[config.mk]
export PLATFORM = asap7
export DESIGN_NAME = rem_arbiter_flat
export DESIGN_NICKNAME = d
export VERILOG_FILES = /design/src/rtl/rem_pkg.sv /design/src/rtl/rem_arbiter_if.sv /design/src/rtl/rem.sv /design/src/rtl/rem_arbiter.sv /design/src/flat_wrapper.sv
export SDC_FILE = /design/constraint.sdc
export NUM_CORES = 1
export LEC_CHECK = 0
export ABC_AREA = 1
export BUFFER_PORTS_ARGS = -buffer_cell BUFx4_ASAP7_75t_R
export CORE_MARGIN = 1
export CORE_UTILIZATION = 45
export CORNER = TC
export DETAILED_ROUTE_END_ITERATION = 7
export PLACE_DENSITY = 0.79
export SYNTH_ARGS = -nofsm -noshare
export SYNTH_HDL_FRONTEND = slang
export SYNTH_HIERARCHICAL = 1
export SYNTH_MINIMUM_KEEP_SIZE = 0
export SYNTH_SLANG_ARGS = --single-unit
[constraint.sdc]
# times in ps, capacitances in fF
create_clock -name clk -period 820 [get_ports clk]
set_input_delay 164 -clock clk [delete_from_list [all_inputs] [get_ports clk]]
set_output_delay 164 -clock clk [all_outputs]
set_load 2 [all_outputs]
[src/rtl/rem_pkg.sv]
// Shared types and constants for the rem arbiter slice.
package rem_pkg;

  localparam int REM_W     = 3;
  localparam int SIGN_BIT  = 2;
  localparam int DBZ_CNT_W = 8;

  typedef enum logic [1:0] {
    IDLE = 2'b00,
    CALC = 2'b01,
    RESP = 2'b10
  } state_t;

endpackage

[src/rtl/rem_arbiter_if.sv]
// Request/response bundle between requesters, consumer and the rem arbiter.
interface rem_arbiter_if
  import rem_pkg::*;
#(
  parameter int NUM_REQ = 4,
  parameter int ID_W    = $clog2(NUM_REQ)
);

  logic [NUM_REQ-1:0]       req_valid;
  logic [REM_W*NUM_REQ-1:0] req_num;
  logic [REM_W*NUM_REQ-1:0] req_den;
  logic [NUM_REQ-1:0]       req_ready;

  logic                     rsp_valid;
  logic [ID_W-1:0]          rsp_id;
  logic [REM_W-1:0]         rsp_rem;
  logic                     rsp_divbyzero;
  logic                     rsp_ready;

  modport master (
    output req_valid, req_num, req_den, rsp_ready,
    input  req_ready, rsp_valid, rsp_id, rsp_rem, rsp_divbyzero
  );

  modport slave (
    input  req_valid, req_num, req_den, rsp_ready,
    output req_ready, rsp_valid, rsp_id, rsp_rem, rsp_divbyzero
  );

endinterface

[src/rtl/rem.sv]
// 3-bit sign-magnitude remainder with divide-by-zero flag (combinational).
module rem
  import rem_pkg::*;
(
  input  logic [REM_W-1:0] numerator,
  input  logic [REM_W-1:0] denominator,
  output logic [REM_W-1:0] remainder,
  output logic             divbyzero
);

  // Magnitude modulo, sign follows the numerator; zero divisor flagged.
  always_comb begin
    divbyzero = (denominator[SIGN_BIT-1:0] == '0);
    remainder = {numerator[SIGN_BIT], {(REM_W-1){1'b0}}};
    if (!divbyzero) begin
      remainder[SIGN_BIT-1:0] = numerator[SIGN_BIT-1:0] % denominator[SIGN_BIT-1:0];
    end
  end

endmodule

[src/rtl/rem_arbiter.sv]
// Round-robin arbiter sharing one rem unit among NUM_REQ requesters.
module rem_arbiter
  import rem_pkg::*;
#(
  parameter int NUM_REQ = 4,
  parameter int ID_W    = $clog2(NUM_REQ)
) (
  input  logic                 clk,
  input  logic                 rst,
  rem_arbiter_if.slave         bus,
  output logic                 busy,
  output logic [DBZ_CNT_W-1:0] dbz_count
);

  state_t             state;
  logic [ID_W-1:0]    ptr;
  logic [REM_W-1:0]   num_q;
  logic [REM_W-1:0]   den_q;
  logic [ID_W-1:0]    id_q;

  logic [ID_W-1:0]    rsp_id_q;
  logic [REM_W-1:0]   rsp_rem_q;
  logic               rsp_dbz_q;

  logic               gnt_found;
  logic [ID_W-1:0]    gnt_idx;
  logic [ID_W-1:0]    cand;

  logic [REM_W-1:0]   rem_out;
  logic               rem_dbz;

  rem u_rem (
    .numerator   (num_q),
    .denominator (den_q),
    .remainder   (rem_out),
    .divbyzero   (rem_dbz)
  );

  // Round-robin pick: first valid requester at or above ptr, wrapping.
  // NUM_REQ is a power of two, so ID_W-bit addition wraps modulo NUM_REQ.
  always_comb begin
    gnt_found = 1'b0;
    gnt_idx   = '0;
    cand      = '0;
    for (int unsigned k = 0; k < NUM_REQ; k++) begin
      cand = ptr + ID_W'(k);
      if (!gnt_found && bus.req_valid[cand]) begin
        gnt_found = 1'b1;
        gnt_idx   = cand;
      end
    end
  end

  // One-hot grant, only offered while idle.
  always_comb begin
    bus.req_ready = '0;
    if (state == IDLE && gnt_found) begin
      bus.req_ready = NUM_REQ'(1) << gnt_idx;
    end
  end

  assign busy              = (state != IDLE);
  assign bus.rsp_valid     = (state == RESP);
  assign bus.rsp_id        = rsp_id_q;
  assign bus.rsp_rem       = rsp_rem_q;
  assign bus.rsp_divbyzero = rsp_dbz_q;

  // Sequencer: grant and latch operands, compute, then hold the response.
  always_ff @(posedge clk) begin
    if (rst) begin
      state <= IDLE;
      ptr   <= '0;
      num_q <= '0;
      den_q <= '0;
      id_q  <= '0;
    end else begin
      case (state)
        IDLE: begin
          if (gnt_found) begin
            num_q <= bus.req_num[REM_W*gnt_idx +: REM_W];
            den_q <= bus.req_den[REM_W*gnt_idx +: REM_W];
            id_q  <= gnt_idx;
            ptr   <= gnt_idx + ID_W'(1);
            state <= CALC;
          end
        end
        CALC: state <= RESP;
        RESP: begin
          if (bus.rsp_ready) begin
            state <= IDLE;
          end
        end
        default: state <= IDLE;
      endcase
    end
  end

  // Response registers captured from the rem unit at the end of CALC.
  always_ff @(posedge clk) begin
    if (rst) begin
      rsp_id_q  <= '0;
      rsp_rem_q <= '0;
      rsp_dbz_q <= 1'b0;
    end else if (state == CALC) begin
      rsp_id_q  <= id_q;
      rsp_dbz_q <= rem_dbz;
      rsp_rem_q <= rem_dbz ? {num_q[SIGN_BIT], {(REM_W-1){1'b0}}} : rem_out;
    end
  end

  // Saturating divide-by-zero event counter.
  always_ff @(posedge clk) begin
    if (rst) begin
      dbz_count <= '0;
    end else if (state == CALC && rem_dbz && dbz_count != '1) begin
      dbz_count <= dbz_count + DBZ_CNT_W'(1);
    end
  end

endmodule

[src/flat_wrapper.sv]
// flat-port wrapper written by rule: the top's interface ports become plain ports
module rem_arbiter_flat import rem_pkg::*;
#(
  parameter int NUM_REQ = 4,
  parameter int ID_W    = $clog2(NUM_REQ)
)
  (clk, rst, busy, dbz_count, bus_req_valid, bus_req_num, bus_req_den, bus_rsp_ready, bus_req_ready, bus_rsp_valid, bus_rsp_id, bus_rsp_rem, bus_rsp_divbyzero);
  rem_arbiter_if #(.NUM_REQ(NUM_REQ), .ID_W(ID_W)) bus_i ();
  input  logic clk;
  input  logic rst;
  output logic busy;
  output logic [DBZ_CNT_W-1:0] dbz_count;
  input wire logic [$bits(bus_i.req_valid)-1:0] bus_req_valid;
  input wire logic [$bits(bus_i.req_num)-1:0] bus_req_num;
  input wire logic [$bits(bus_i.req_den)-1:0] bus_req_den;
  input wire logic [$bits(bus_i.rsp_ready)-1:0] bus_rsp_ready;
  output wire logic [$bits(bus_i.req_ready)-1:0] bus_req_ready;
  output wire logic [$bits(bus_i.rsp_valid)-1:0] bus_rsp_valid;
  output wire logic [$bits(bus_i.rsp_id)-1:0] bus_rsp_id;
  output wire logic [$bits(bus_i.rsp_rem)-1:0] bus_rsp_rem;
  output wire logic [$bits(bus_i.rsp_divbyzero)-1:0] bus_rsp_divbyzero;
  assign bus_i.req_valid = bus_req_valid;
  assign bus_i.req_num = bus_req_num;
  assign bus_i.req_den = bus_req_den;
  assign bus_i.rsp_ready = bus_rsp_ready;
  assign bus_req_ready = bus_i.req_ready;
  assign bus_rsp_valid = bus_i.rsp_valid;
  assign bus_rsp_id = bus_i.rsp_id;
  assign bus_rsp_rem = bus_i.rsp_rem;
  assign bus_rsp_divbyzero = bus_i.rsp_divbyzero;
  rem_arbiter #(.NUM_REQ(NUM_REQ), .ID_W(ID_W)) u_core (.clk(clk), .rst(rst), .bus(bus_i), .busy(busy), .dbz_count(dbz_count));
endmodule
Yosys cells after proc, flatten, opt, wreduce, memory -nomap -nowiden
Index checks and enable logic that the tools add are counted.

Input port bits: 31. Bits in registers: 25. Output and inout port bits: 20. Word-level logic and storage cells: 63.

Reduce and logical (&&, ||, !) cells: 14. Divide/modulo/power cells: 1. Muxes and demuxes: 21. Magnitude comparators: 4. Shift operators: 3. Add/subtract/negate cells: 5. Equality and inequality tests: 5. $mul: 1.

Operator list (count): $mux 2 (7); $lt 2x3->1 const B (4); $shiftx 12x5->2 (1); $shiftx 12x5->3 (1); $add 8x1->8 const B (1); $bmux 1 s2 (4); $mux 1 (8); $ne 8x8->1 const B (1); $logic_and 1x1->1 (6); $pmux 2 s3 (1); $add 2x1->2 const B (2); $add 2x2->2 const B (2); $logic_not 2->1 (2); $mul 2x2->4 const A (1); $mux 4 (1); $reduce_and 2->1 (2); $shl 1x2->4 const A (1); $logic_not 1->1 (3); $eq 2x1->1 const B (1); $eq 2x2->1 const B (1); $mod 2x2->2 (1); $ne 2x1->1 const B (1); $ne 2x2->1 const B (1); $reduce_bool 2->1 (1).

Depth between registers and ports, before layout
Gate-level depths: netlist of the first run.

Depth after elaboration: 14. Mapped depth: 13. Depth with buffers taken out: 12.

Hierarchy
Netlist of the first run, hierarchy kept.

By module, submodules not included: rem_arbiter (times used 1, sequential area each 7.582 µm², cells an instance 250, area each 29.000 µm²); rem (times used 1, sequential area each 0.000 µm², cells an instance 9, area each 0.802 µm²).

Worst setup path before layout of the first run
No wires, ideal clock.

Kind: input to output. Start point: input bus_req_valid[0]. End point: output bus_req_ready[1]. Stages on the path: 10. Data required time: 656.0 ps. Path slack: 295.2 ps. Arrival: 360.8 ps. Buffers on the path: 1. Path through: NOR2x1 NOR2x2 NAND2x1 NAND2x2 OAI21x1 OAI21x1 BUFx6f NOR2x1 NAND2x1 INVx1.

Word-level cells in the longest chain between the ends: 14. Elaborated cells between the ends (all ways): 25. Classes of those cells: shift: 1; mux: 17; reduce/logical: 7.

Ends and longest elaborated chain: from (decl) (RTL line flat_wrapper.sv:13) `input wire logic [$bits(bus_i.req_valid)-1:0] bus_req_valid;`; $bmux 1 s2 (RTL line rem_arbiter.sv:47) `if (!gnt_found && bus.req_valid[cand]) begin`; $mux 1 (not written as such) (RTL line rem_arbiter.sv:47); $mux 1 (RTL line rem_arbiter.sv:47); $logic_not 1->1 (RTL line rem_arbiter.sv:47); $logic_and 1x1->1 (RTL line rem_arbiter.sv:47); $mux 1 (RTL line rem_arbiter.sv:47); $logic_not 1->1 (RTL line rem_arbiter.sv:47); $logic_and 1x1->1 (RTL line rem_arbiter.sv:47); $mux 1 (RTL line rem_arbiter.sv:47); $logic_not 1->1 (RTL line rem_arbiter.sv:47); $logic_and 1x1->1 (RTL line rem_arbiter.sv:47); $mux 2 / $mux 1 (equally long branches) (RTL line rem_arbiter.sv:47); $shl 1x2->4 / $logic_and 1x1->1 (equally long branches) (RTL line rem_arbiter.sv:58, rem_arbiter.sv:57); $mux 4 * (RTL line rem_arbiter.sv:57) `if (state == IDLE && gnt_found) begin`; to (decl) (RTL line flat_wrapper.sv:17) `output wire logic [$bits(bus_i.req_ready)-1:0] bus_req_ready;`.

Mark *: on every way between the ends. The rest lies on a longest branch, timed or not. The select of a mux whose other input is x is not followed.

Final worst setup path of the first run
Start point: register u_core.ptr[0]. End point: output bus_req_ready[2].

Word-level cells in the longest chain between the ends: 14. Elaborated cells between the ends (all ways): 28. Classes of those cells: add/sub: 3; shift: 1; mux: 17; reduce/logical: 7.

Ends and longest elaborated chain: from (decl) (RTL line rem_arbiter.sv:16) `logic [ID_W-1:0] ptr;`; from (signal assigned) (RTL line rem_arbiter.sv:83) `ptr <= gnt_idx + ID_W'(1);`; branches (longest 13 deep; another with $add 2x1->2); $mux 4 * (RTL line rem_arbiter.sv:57).

Mark *: on every way between the ends. The select of a mux whose other input is x is not followed.

==> key figures, run 1 <==
Outcome
  – Status: complete, no violations

Yosys
  – Syn_nets: 279
  – Yosys warning count: 34
  – Cell area after synthesis: 28.52 µm²
  – Syn_area_per_cell: roughly 0.11 µm²
  – Post-Synthesis Cells: 248

STA
  – Setup tns final: 0 ps
  – Tightest Pin Transition: around 200 ps
  – # setup viols final: 0
  – Slew HR: 0.3790
  – RSZ-0062 raised after global routing: no
  – FMAX: about 1400 MHz
  – Clock skew: 6.969 ps
  – Final period util: 0.8522
  – Max Slew Vio Count: 0
  – Hold WS: about 51 ps
  – Crit path time final: approximately 700 ps
  – Fin. Hold Viols: 0

Clock network
  – CTS Root Cell: BUFx2
  – Post-CTS sizing: 0
  – CTS Buffer Depth: 2
  – Clock sink total: 25
  – Later-pin clock latency in the skew report: a little over 50 ps
  – CTS tree: built
  – Worst-path clk slew: 45 ps
  – Hold-fix buffers at CTS: 0
  – Num CTS Buffers: 3
  – H-tree depth: 1
  – Setup bufs post-CTS: 0

Final layout
  – Nets: approximately 320
  – Share of layout cells above drive strength 1: 0.3633
  – Filler cells: approximately 330
  – Area delta synth->final: 20.35%
  – Diodes inserted: 0

Global routing
  – Largest net degree at the start of global routing: 17
  – GRT Total Usage: 0.05927
  – Congestion Overflow GR: 0
  – First-pass GRT wire length: ~770 µm
  – Vias in the first global route: ~1900

Floorplan
  – IO Count: slightly above 50
  – Die area: slightly below 100 µm²
  – Die X: around 10 µm
  – DIE HEIGHT: 9.960 µm
  – Initial Util: 0.4620
  – Core area: 61.73 µm²
  – FP Rows: 29

Worst hold path
  – Hold Path Origin: u_core/bus.rsp_id[1]$_SDFFE_PP0P_
  – Min-Delay Path Class: reg -> reg

Routing
  – DR WL M4: about 36 µm
  – Final wirelength: between 400 and 500 µm
  – Residual DRC: 0
  – Initial detailed-routing violation count: 16
  – DRT antenna net count: 0
  – Wire length on M2: between 150 and 200 µm
  – Pre-antenna DRT Iters: 3
  – Vias per Instance: around 5.6
  – M3 wire len: ~220 µm
  – Via count: between 1500 and 2000
  – Avg WL per Cell: ~1.3 µm

Power
  – Max VDD drop: about 0.002 V
  – Pwr/cell area: between 7000 and 8000 nW/µm²
  – Pleak: between 30 and 40 nW

Worst setup path
  – Critical Path End Type: output pin
  – RR Endpoint: u_core/ptr[1]$_SDFFE_PP0P_
  – Crit path launch: u_core/ptr[0]$_SDFFE_PP0P_
  – Largest stage delay, worst path: 140 ps
  – Critical path class: reg -> out
  – R2R Path Start: u_core/ptr[0]$_SDFFE_PP0P_
  – Crit-path max FO: 16
  – Required time worst endpoint: between 600 and 700 ps
  – CP endpoint: bus_req_ready[2]
  – Worst path cell trace: INVx5, NOR2x2, NOR2x2, NAND2x1, NAND2x2, OAI21x1, OAI21x1, NAND2x1, NOR2x2, BUFx4
  – WP data arrival: 535 ps
  – R2r worst-path depth: 11
  – Startpoint types: flop
  – Slowest stage cell, crit path: DFFHQNx1
  – Worst reg-to-reg setup slack: about 340 ps
  – Cell mode on critical path: NOR2x2

Placement
  – Gpl congestion: 0.5528
  – Dpl hpwl: around 400 µm
  – I/O Buffers: 46

Run
  – Max-cap viol count: 0
-- final cells by class --
cell class | count | area, µm² | area share
tap | 58 | 1.691 | 0.04928
clock buffer | 4 | 0.4228 | 0.01232
timing repair buffer | 46 | 4.695 | 0.1368
inverter | 40 | 1.837 | 0.05353
sequential | 25 | 7.290 | 0.2124
multi-input combinational | 174 | 18.39 | 0.5357
-- flip-flops by register name (all words and copies together) (netlist names) --
signal / cells
u_core/den_q: 2
u_core/state: 2
u_core/bus.rsp_divbyzero: 1
u_core/num_q: 3
u_core/ptr: 2
u_core/bus.rsp_rem: 3
u_core/bus.rsp_id: 2
u_core/id_q: 2
u_core/dbz_count: 8
-- where the power goes --
group	total (W)	switching, W	internal [W]	leakage [nW]
Sequential	0.0000616	0.00000990	0.0000517	5.59
Clock	0.0000198	0.0000109	0.00000891	0.512
Combinational	0.000189	0.000114	0.0000747	24.1
-- critical path, delay by kind of cell, from the launching register on --
family | cells | cell delay, ps
simple gates | 6 | 153
compound gates | 2 | 110
flops | 1 | 140
buf+inv | 2 | 71
-- worst min-delay path by stage --
stage	end	depth (start not counted)
after floorplan	u_core/bus.rsp_id[1]$_SDFFE_PP0P_	1
after global placement	u_core/bus.rsp_id[1]$_SDFFE_PP0P_	1
after detailed placement	u_core/bus.rsp_id[1]$_SDFFE_PP0P_	1
after CTS	u_core/bus.rsp_id[1]$_SDFFE_PP0P_	1
after global routing	u_core/bus.rsp_id[1]$_SDFFE_PP0P_	1
final	u_core/bus.rsp_id[1]$_SDFFE_PP0P_	1
-- layout by cell type (no fill, tap or decap), drive strengths merged, types with 6 or more instances in the layout --
cell / count
AOI21: 19
OR2: 6
AO21: 15
BUF: 50
OA21: 11
INV: 40
OAI21: 16
AND3: 6
NOR2: 37
DFFHQN: 25
AND2: 15
NAND2: 32
-- metal layers --
metal,up-vias,GRT usage,part of all wire
M1,862,-,-
M2,974,0.1299,0.39
M3,77,0.1156,0.48
M4,25,0.01643,0.080
M5,0,0.02656,0.044
M6,0,0,0
M7,-,0,0
-- metrics by stage --
step	cell area (µm²)	utilization	setup slack, ps	total power [W]	std cells
6_report	34.32	0.5560	121.2	0.0002700	347
2_1_floorplan	28.52	-	298.2	0.0002350	248
5_1_grt	34.32	0.5560	97.11	0.0002821	347
3_3_place_gp	33.90	0.5491	164.3	0.0002523	343
4_1_cts	34.32	0.5560	120.7	0.0002720	347
3_5_place_dp	33.90	0.5491	162.4	0.0002534	343
Note: power is estimated with default switching activity, not from simulation.
==> inputs of run 2 (changes only) <==
Settings changed: CORE_UTILIZATION 45 to 40, CTS_CLUSTER_DIAMETER set to 20, PLACE_DENSITY 0.79 to 0.73.
==> run 2 against run 1 <==
  * Design area increased by 0.85%
  * Highest routed layer unchanged
  * Clock power rose by 38%
  * First-iteration DRC count is 44% higher
  * Critical path type unchanged
  * Clock skew decreased by 1.8 ps
==> key figures, run 2 (synthesized netlist as in run 1, its figures left out) <==
Outcome
  – Status: complete, no violations

Floorplan
  – Initial Util: 0.4206 (-0.04133)
  – Die area: 109.1 µm² (+9.9%)
  – Die X: 10.44 µm (+4.8%)
  – FP Rows: 30 (+3.4%)
  – Core area: 67.80 µm² (+9.8%)
  – IO Count: 51 (unchanged)
  – DIE HEIGHT: 10.44 µm (+4.8%)

STA
  – RSZ-0062 raised after global routing: no
  – Crit path time final: 699.4 ps (+0.6220 ps)
  – Tightest Pin Transition: 200.3 ps (+1.578 ps)
  – Setup tns final: 0 ps (unchanged)
  – Max Slew Vio Count: 0 (unchanged)
  – FMAX: 1430 MHz (about the same)
  – Slew HR: 0.3741 (-0.004932)
  – Fin. Hold Viols: 0 (unchanged)
  – Final period util: 0.8530 (about the same)
  – # setup viols final: 0 (unchanged)
  – Clock skew: 5.182 ps (-1.787 ps)

Final layout
  – Nets: 321 (unchanged)
  – Commonest non-fill, non-tap cell in the layout: BUFx4
  – Diodes inserted: 0 (unchanged)
  – Area delta synth->final: 21.37%
  – Share of layout cells above drive strength 1: 0.3633 (unchanged)
  – Max reg flops: 8 (unchanged)
  – Most frequent cells in the layout: BUFx4 (46), INVx1 (37), NOR2x1 (30)
  – Biggest register: u_core/dbz_count
  – Fin cells: 349 (+0.58%)

Clock network
  – Setup bufs post-CTS: 0 (unchanged)
  – Hold-fix buffers at CTS: 0 (unchanged)
  – Later-pin clock latency in the skew report: 51 ps (about the same)
  – H-tree depth: 1 (unchanged)
  – CTS Buffer Depth: 2 (unchanged)
  – Post-CTS sizing: 0 (unchanged)
  – CTS Root Cell: BUFx2
  – Num CTS Buffers: 3 (unchanged)
  – CTS tree: built
  – Worst-path clk slew: 46 ps (about the same)
  – Clock sink total: 25 (unchanged)

Global routing
  – Congestion Overflow GR: 0 (unchanged)
  – GRT Total Usage: 0.05752 (-0.001749)
  – First-pass GRT wire length: 844 µm (+9.3%)
  – Largest net degree at the start of global routing: 17 (unchanged)
  – Vias in the first global route: 2058 (+11%)

Worst setup path
  – Critical path class: reg -> out
  – R2R Path Start: u_core/ptr[0]$_SDFFE_PP0P_
  – RR Endpoint: u_core/id_q[0]$_SDFFE_PP0P_
  – R2r worst-path depth: 9 (-2)
  – Critical Path End Type: output pin
  – Crit-path max FO: 16 (unchanged)
  – Startpoint types: flop
  – Worst reg-to-reg setup slack: 341 ps (about the same)
  – WP data arrival: 535 ps (about the same)
  – Required time worst endpoint: 656 ps (about the same)

Placement
  – I/O Buffers: 46 (unchanged)
  – Placed insts: 345 (+0.58%)
  – Gpl congestion: 0.5199 (-6.0%)
  – Dpl hpwl: 411.2 µm (+3.9%)

Routing
  – Final wirelength: 482 µm (+6.6%)
  – Pre-antenna DRT Iters: 2 (-1)
  – Via count: 1998 (+3.1%)
  – DRT antenna net count: 0 (unchanged)
  – Avg WL per Cell: 1.381 µm (+6.0%)
  – Vias per Instance: 5.725 (+2.5%)
  – Residual DRC: 0 (unchanged)
  – Initial detailed-routing violation count: 23 (+7)

Worst hold path
  – Hold Path Origin: u_core/bus.rsp_id[1]$_SDFFE_PP0P_
  – Hold Crit Depth: 1 (unchanged)
  – Min-Delay Path Class: reg -> reg
  – Hold endpoint: u_core/bus.rsp_id[1]$_SDFFE_PP0P_

Power
  – Pwr/cell area: 8054 nW/µm² (+2.4%)
  – Sw Ratio: 0.4895 (-0.009219)
  – Sw Pwr: 0.0001365 W (+1.3%)
  – Seq pwr share: 0.222 (-0.006)
  – Clock share of power: 0.098 (+0.025)
  – Pleak: 30.58 nW (+1.4%)
  – Comb power frac: 0.680 (-0.018)
  – Internal: 0.0001423 W (+5.2%)
  – Max VDD drop: 0.002162 V (+10%)

Run
  – Max-cap viol count: 0 (unchanged)
run 2: final cells by class:
cell class	instances	area, µm²
Tap cell	60	1.750
Clock buffer	4	0.6561
Sequential cell	25	7.290
Timing Repair Buffer	46	4.695
Fill cell	392	33.18
Inverter	40	1.837
Multi-Input combinational cell	174	18.39
run 2: power by group through the flow:
stage / logic [W] / registers (W) / clock network [W]
final: 0.000190 / 0.0000618 / 0.0000274
after global routing: 0.000200 / 0.0000625 / 0.0000287
after CTS: 0.000191 / 0.0000619 / 0.0000278
after detailed placement: 0.000191 / 0.0000637 / 0
after global placement: 0.000190 / 0.0000636 / 0
after floorplan: 0.000178 / 0.0000574 / 0
run 2: stage by stage:
step | instance area [µm²] | hold slack [ps] | power (W) | worst slack, ps | util
after floorplan | 28.52 | 51.39 | 0.0002350 | 298.2 | -
after global placement | 33.96 | 53.35 | 0.0002533 | 162.7 | 0.5009
after detailed placement | 33.96 | 53.66 | 0.0002545 | 163.9 | 0.5009
after CTS | 34.61 | 52.31 | 0.0002808 | 119.9 | 0.5105
after global routing | 34.61 | 54.34 | 0.0002909 | 96.43 | 0.5105
final | 34.61 | 51.79 | 0.0002788 | 120.6 | 0.5105
run 2: per-layer routing:
metal	GRT usage	routed length, µm	up-vias
M7	0	0	-
M6	0	0	0
M5	0.02405	20	0
M4	0.01653	39	21
M3	0.1159	231	78
M2	0.1233	191	1037
M1	-	-	862
run 2: worst max path at each step:
stage | cells after the start | end | from
finish | 10 | bus_req_ready[2] | u_core/ptr[0]$_SDFFE_PP0P_
global route | 10 | bus_req_ready[2] | u_core/ptr[0]$_SDFFE_PP0P_
CTS | 10 | bus_req_ready[2] | u_core/ptr[0]$_SDFFE_PP0P_
detailed placement | 10 | bus_req_ready[2] | bus_req_valid[0]
global placement | 10 | bus_req_ready[2] | bus_req_valid[0]
floorplan | 10 | bus_req_ready[1] | bus_req_valid[0]
run 2: critical path, stage by stage (launching register included):
cell      delay (ps)
DFFHQNx1         144
INVx5             41
NOR2x2            27
NOR2x2            17
NAND2x1           22
NAND2x2           20
OAI21x1           45
OAI21x1           64
NAND2x1           48
NOR2x2            20
BUFx4             31
==> inputs of run 3 (changes only) <==
Settings changed: PLACE_DENSITY 0.73 to 0.75, SETUP_SLACK_MARGIN set to 2.0.
Clock period 820 ps to 600 ps, I/O delays scaled along.
==> run 3 against run 2 <==
  * Critical path depth is 1 lower
  * Sequential cell count unchanged
  * Critical endpoint unchanged
  * Largest power group unchanged
  * Clock skew is 0.85 ps lower
==> key figures, run 3 (synthesized netlist as in run 1, its figures left out) <==
Worst setup path
  – Startpoint types: flop
  – Buf+Inv Stages, Crit Path: 3 (+1)
  – Required time worst endpoint: 480 ps (-176 ps)
  – Crit path launch: u_core/ptr[0]$_SDFFE_PP0P_
  – Slowest stage cell, crit path: DFFHQNx2
  – Worst path cell trace: BUFx3, NAND2x1, NAND2x1, NOR2x2, AO21x1, INVx1, NAND2x1, NOR2x2, BUFx4
  – R2R Path Start: u_core/ptr[0]$_SDFFE_PP0P_
  – Largest delay share family, worst path: simple AND/OR/NAND/NOR gates
  – Largest stage delay, worst path: 97 ps (-47 ps)
  – Critical Path End Type: output pin
  – Worst reg-to-reg setup slack: 189 ps (-152 ps)
  – Cell mode on critical path: NAND2x1
  – WP data arrival: 450 ps (-85 ps)
  – Critical path class: reg -> out
  – Crit-path max FO: 10 (-6)

Clock network
  – Num CTS Buffers: 3 (unchanged)
  – H-tree depth: 1 (unchanged)
  – Worst-path clk slew: 41 ps (-5 ps)
  – Hold-fix buffers at CTS: 0 (unchanged)
  – Clock sink total: 25 (unchanged)
  – CTS Root Cell: BUFx2
  – Later-pin clock latency in the skew report: 49 ps (-2 ps)
  – CTS Buffer Depth: 2 (unchanged)
  – Setup bufs post-CTS: 0 (unchanged)
  – CTS tree: built

Routing
  – DRT antenna net count: 0 (unchanged)
  – Avg WL per Cell: 1.339 µm (-3.0%)
  – Initial detailed-routing violation count: 26 (+13%)
  – Vias per Instance: 5.718 (-0.12%)
  – Pre-antenna DRT Iters: 3 (+1)
  – Residual DRC: 0 (unchanged)
  – Via count: 2007 (+0.45%)
  – Final wirelength: 470 µm (-2.5%)

Global routing
  – Vias in the first global route: 1994 (-3.1%)
  – Congestion Overflow GR: 0 (unchanged)
  – GRT Total Usage: 0.05647 (-0.001047)
  – First-pass GRT wire length: 829 µm (-1.8%)
  – Largest net degree at the start of global routing: 15 (-2)

Final layout
  – Most frequent cells in the layout: BUFx4 (46), INVx1 (37), NOR2x1 (30)
  – Commonest non-fill, non-tap cell in the layout: BUFx4
  – Diodes inserted: 0 (unchanged)
  – Area of the multi-input gates: 18.39 µm² (unchanged)
  – Design Area, Final: 34.44 µm² (-0.51%)
  – Filler cells: 378 (-3.6%)
  – Max reg flops: 8 (unchanged)
  – Biggest register: u_core/dbz_count
  – Share of layout cells above drive strength 1: 0.3711 (+0.007812)
  – Nets: 323 (+0.62%)
  – FF+latch area: 7.305 µm² (+0.20%)
  – Fin cells: 351 (+0.57%)
  – Area delta synth->final: 20.76%

Floorplan
  – Core area: 67.80 µm² (unchanged)
  – Initial Util: 0.4206 (unchanged)
  – Die X: 10.44 µm (unchanged)
  – Die area: 109.1 µm² (unchanged)
  – DIE HEIGHT: 10.44 µm (unchanged)
  – IO Count: 51 (unchanged)
  – FP Rows: 30 (unchanged)

Placement
  – Dpl hpwl: 413.3 µm (+0.51%)
  – Placed insts: 347 (+0.58%)
  – Placed instance area: 34.13 µm² (+0.52%)
  – I/O Buffers: 46 (unchanged)
  – Gpl congestion: 0.5425 (+4.3%)

Outcome
  – Status: complete, no violations

STA
  – Tightest Pin Transition: 94.38 ps (-105.9 ps)
  – Crit path time final: between 500 and 600 ps
  – Slew HR: 0.7051 (+0.3310)
  – Max Slew Vio Count: 0 (unchanged)
  – Fin. Hold Viols: 0 (unchanged)
  – RSZ-0062 raised after global routing: no
  – FMAX: between 1500 and 2000 MHz
  – Setup tns final: 0 ps (unchanged)
  – Clock skew: 4.330 ps (-0.8518 ps)
  – Final period util: 0.9500
  – # setup viols final: 0 (unchanged)

Run
  – Max-cap viol count: 0 (unchanged)

Power
  – Pwr/cell area: 10670 nW/µm² (+32%)
  – Pleak: 30.22 nW (-1.2%)
  – Max VDD drop: 0.003052 V (+41%)

Worst hold path
  – Hold Path Origin: u_core/bus.rsp_id[1]$_SDFFE_PP0P_
  – Min-Delay Path Class: reg -> reg
-- run 3: path summary, 6_finish.rpt --
path,endpoint,depth (start not counted)
worst max-delay path,bus_req_ready[2],9
worst min register to register,u_core/bus.rsp_id[1]$_SDFFE_PP0P_,1
worst min-delay path,u_core/bus.rsp_id[1]$_SDFFE_PP0P_,1
worst max register to register,u_core/den_q[1]$_SDFFE_PP0P_,10
-- run 3: area by class of cell --
| type | instances | share of cell area |
|---|---|---|
| multi-input combinational | 174 | 0.5339 |
| sequential | 25 | 0.2121 |
| timing repair buffer | 48 | 0.1414 |
| inverter | 40 | 0.05334 |
| tap | 60 | 0.05080 |
| clock buffer | 4 | 0.008467 |
-- run 3: layer usage --
layer  wire length, µm  global-route usage  up-vias
M1                   -                   -      866
M2                 200              0.1268     1045
M3                 217              0.1116       75
M4                  33             0.01469       21
M5                  19             0.02138        0
M6                   0                   0        0
M7                   0                   0        -
-- run 3: timing repair --
item / CTS / global route
resized for setup: 0 / 1
endpoints found under the setup margin: 0 / 3
endpoints found under the hold margin: 0 / 0
-- run 3: power breakdown --
part | switching (W) | internal (W) | total [W]
logic | 0.000161 | 0.000105 | 0.000265
clock network | 0.0000141 | 0.00000684 | 0.0000210
registers | 0.0000102 | 0.0000710 | 0.0000812
-- run 3: per-stage QoR --
stage | power [W] | hold slack (ps) | setup WS, ps | utilization
floorplan | 0.0003211 | 51.39 | 166.2 | -
global placement | 0.0003493 | 53.32 | 76.65 | 0.5034
detailed placement | 0.0003506 | 53.94 | 76.49 | 0.5034
CTS | 0.0003702 | 52.18 | 16.12 | 0.5077
global route | 0.0003846 | 53.34 | 10.58 | 0.5080
finish | 0.0003674 | 51.80 | 30.01 | 0.5080
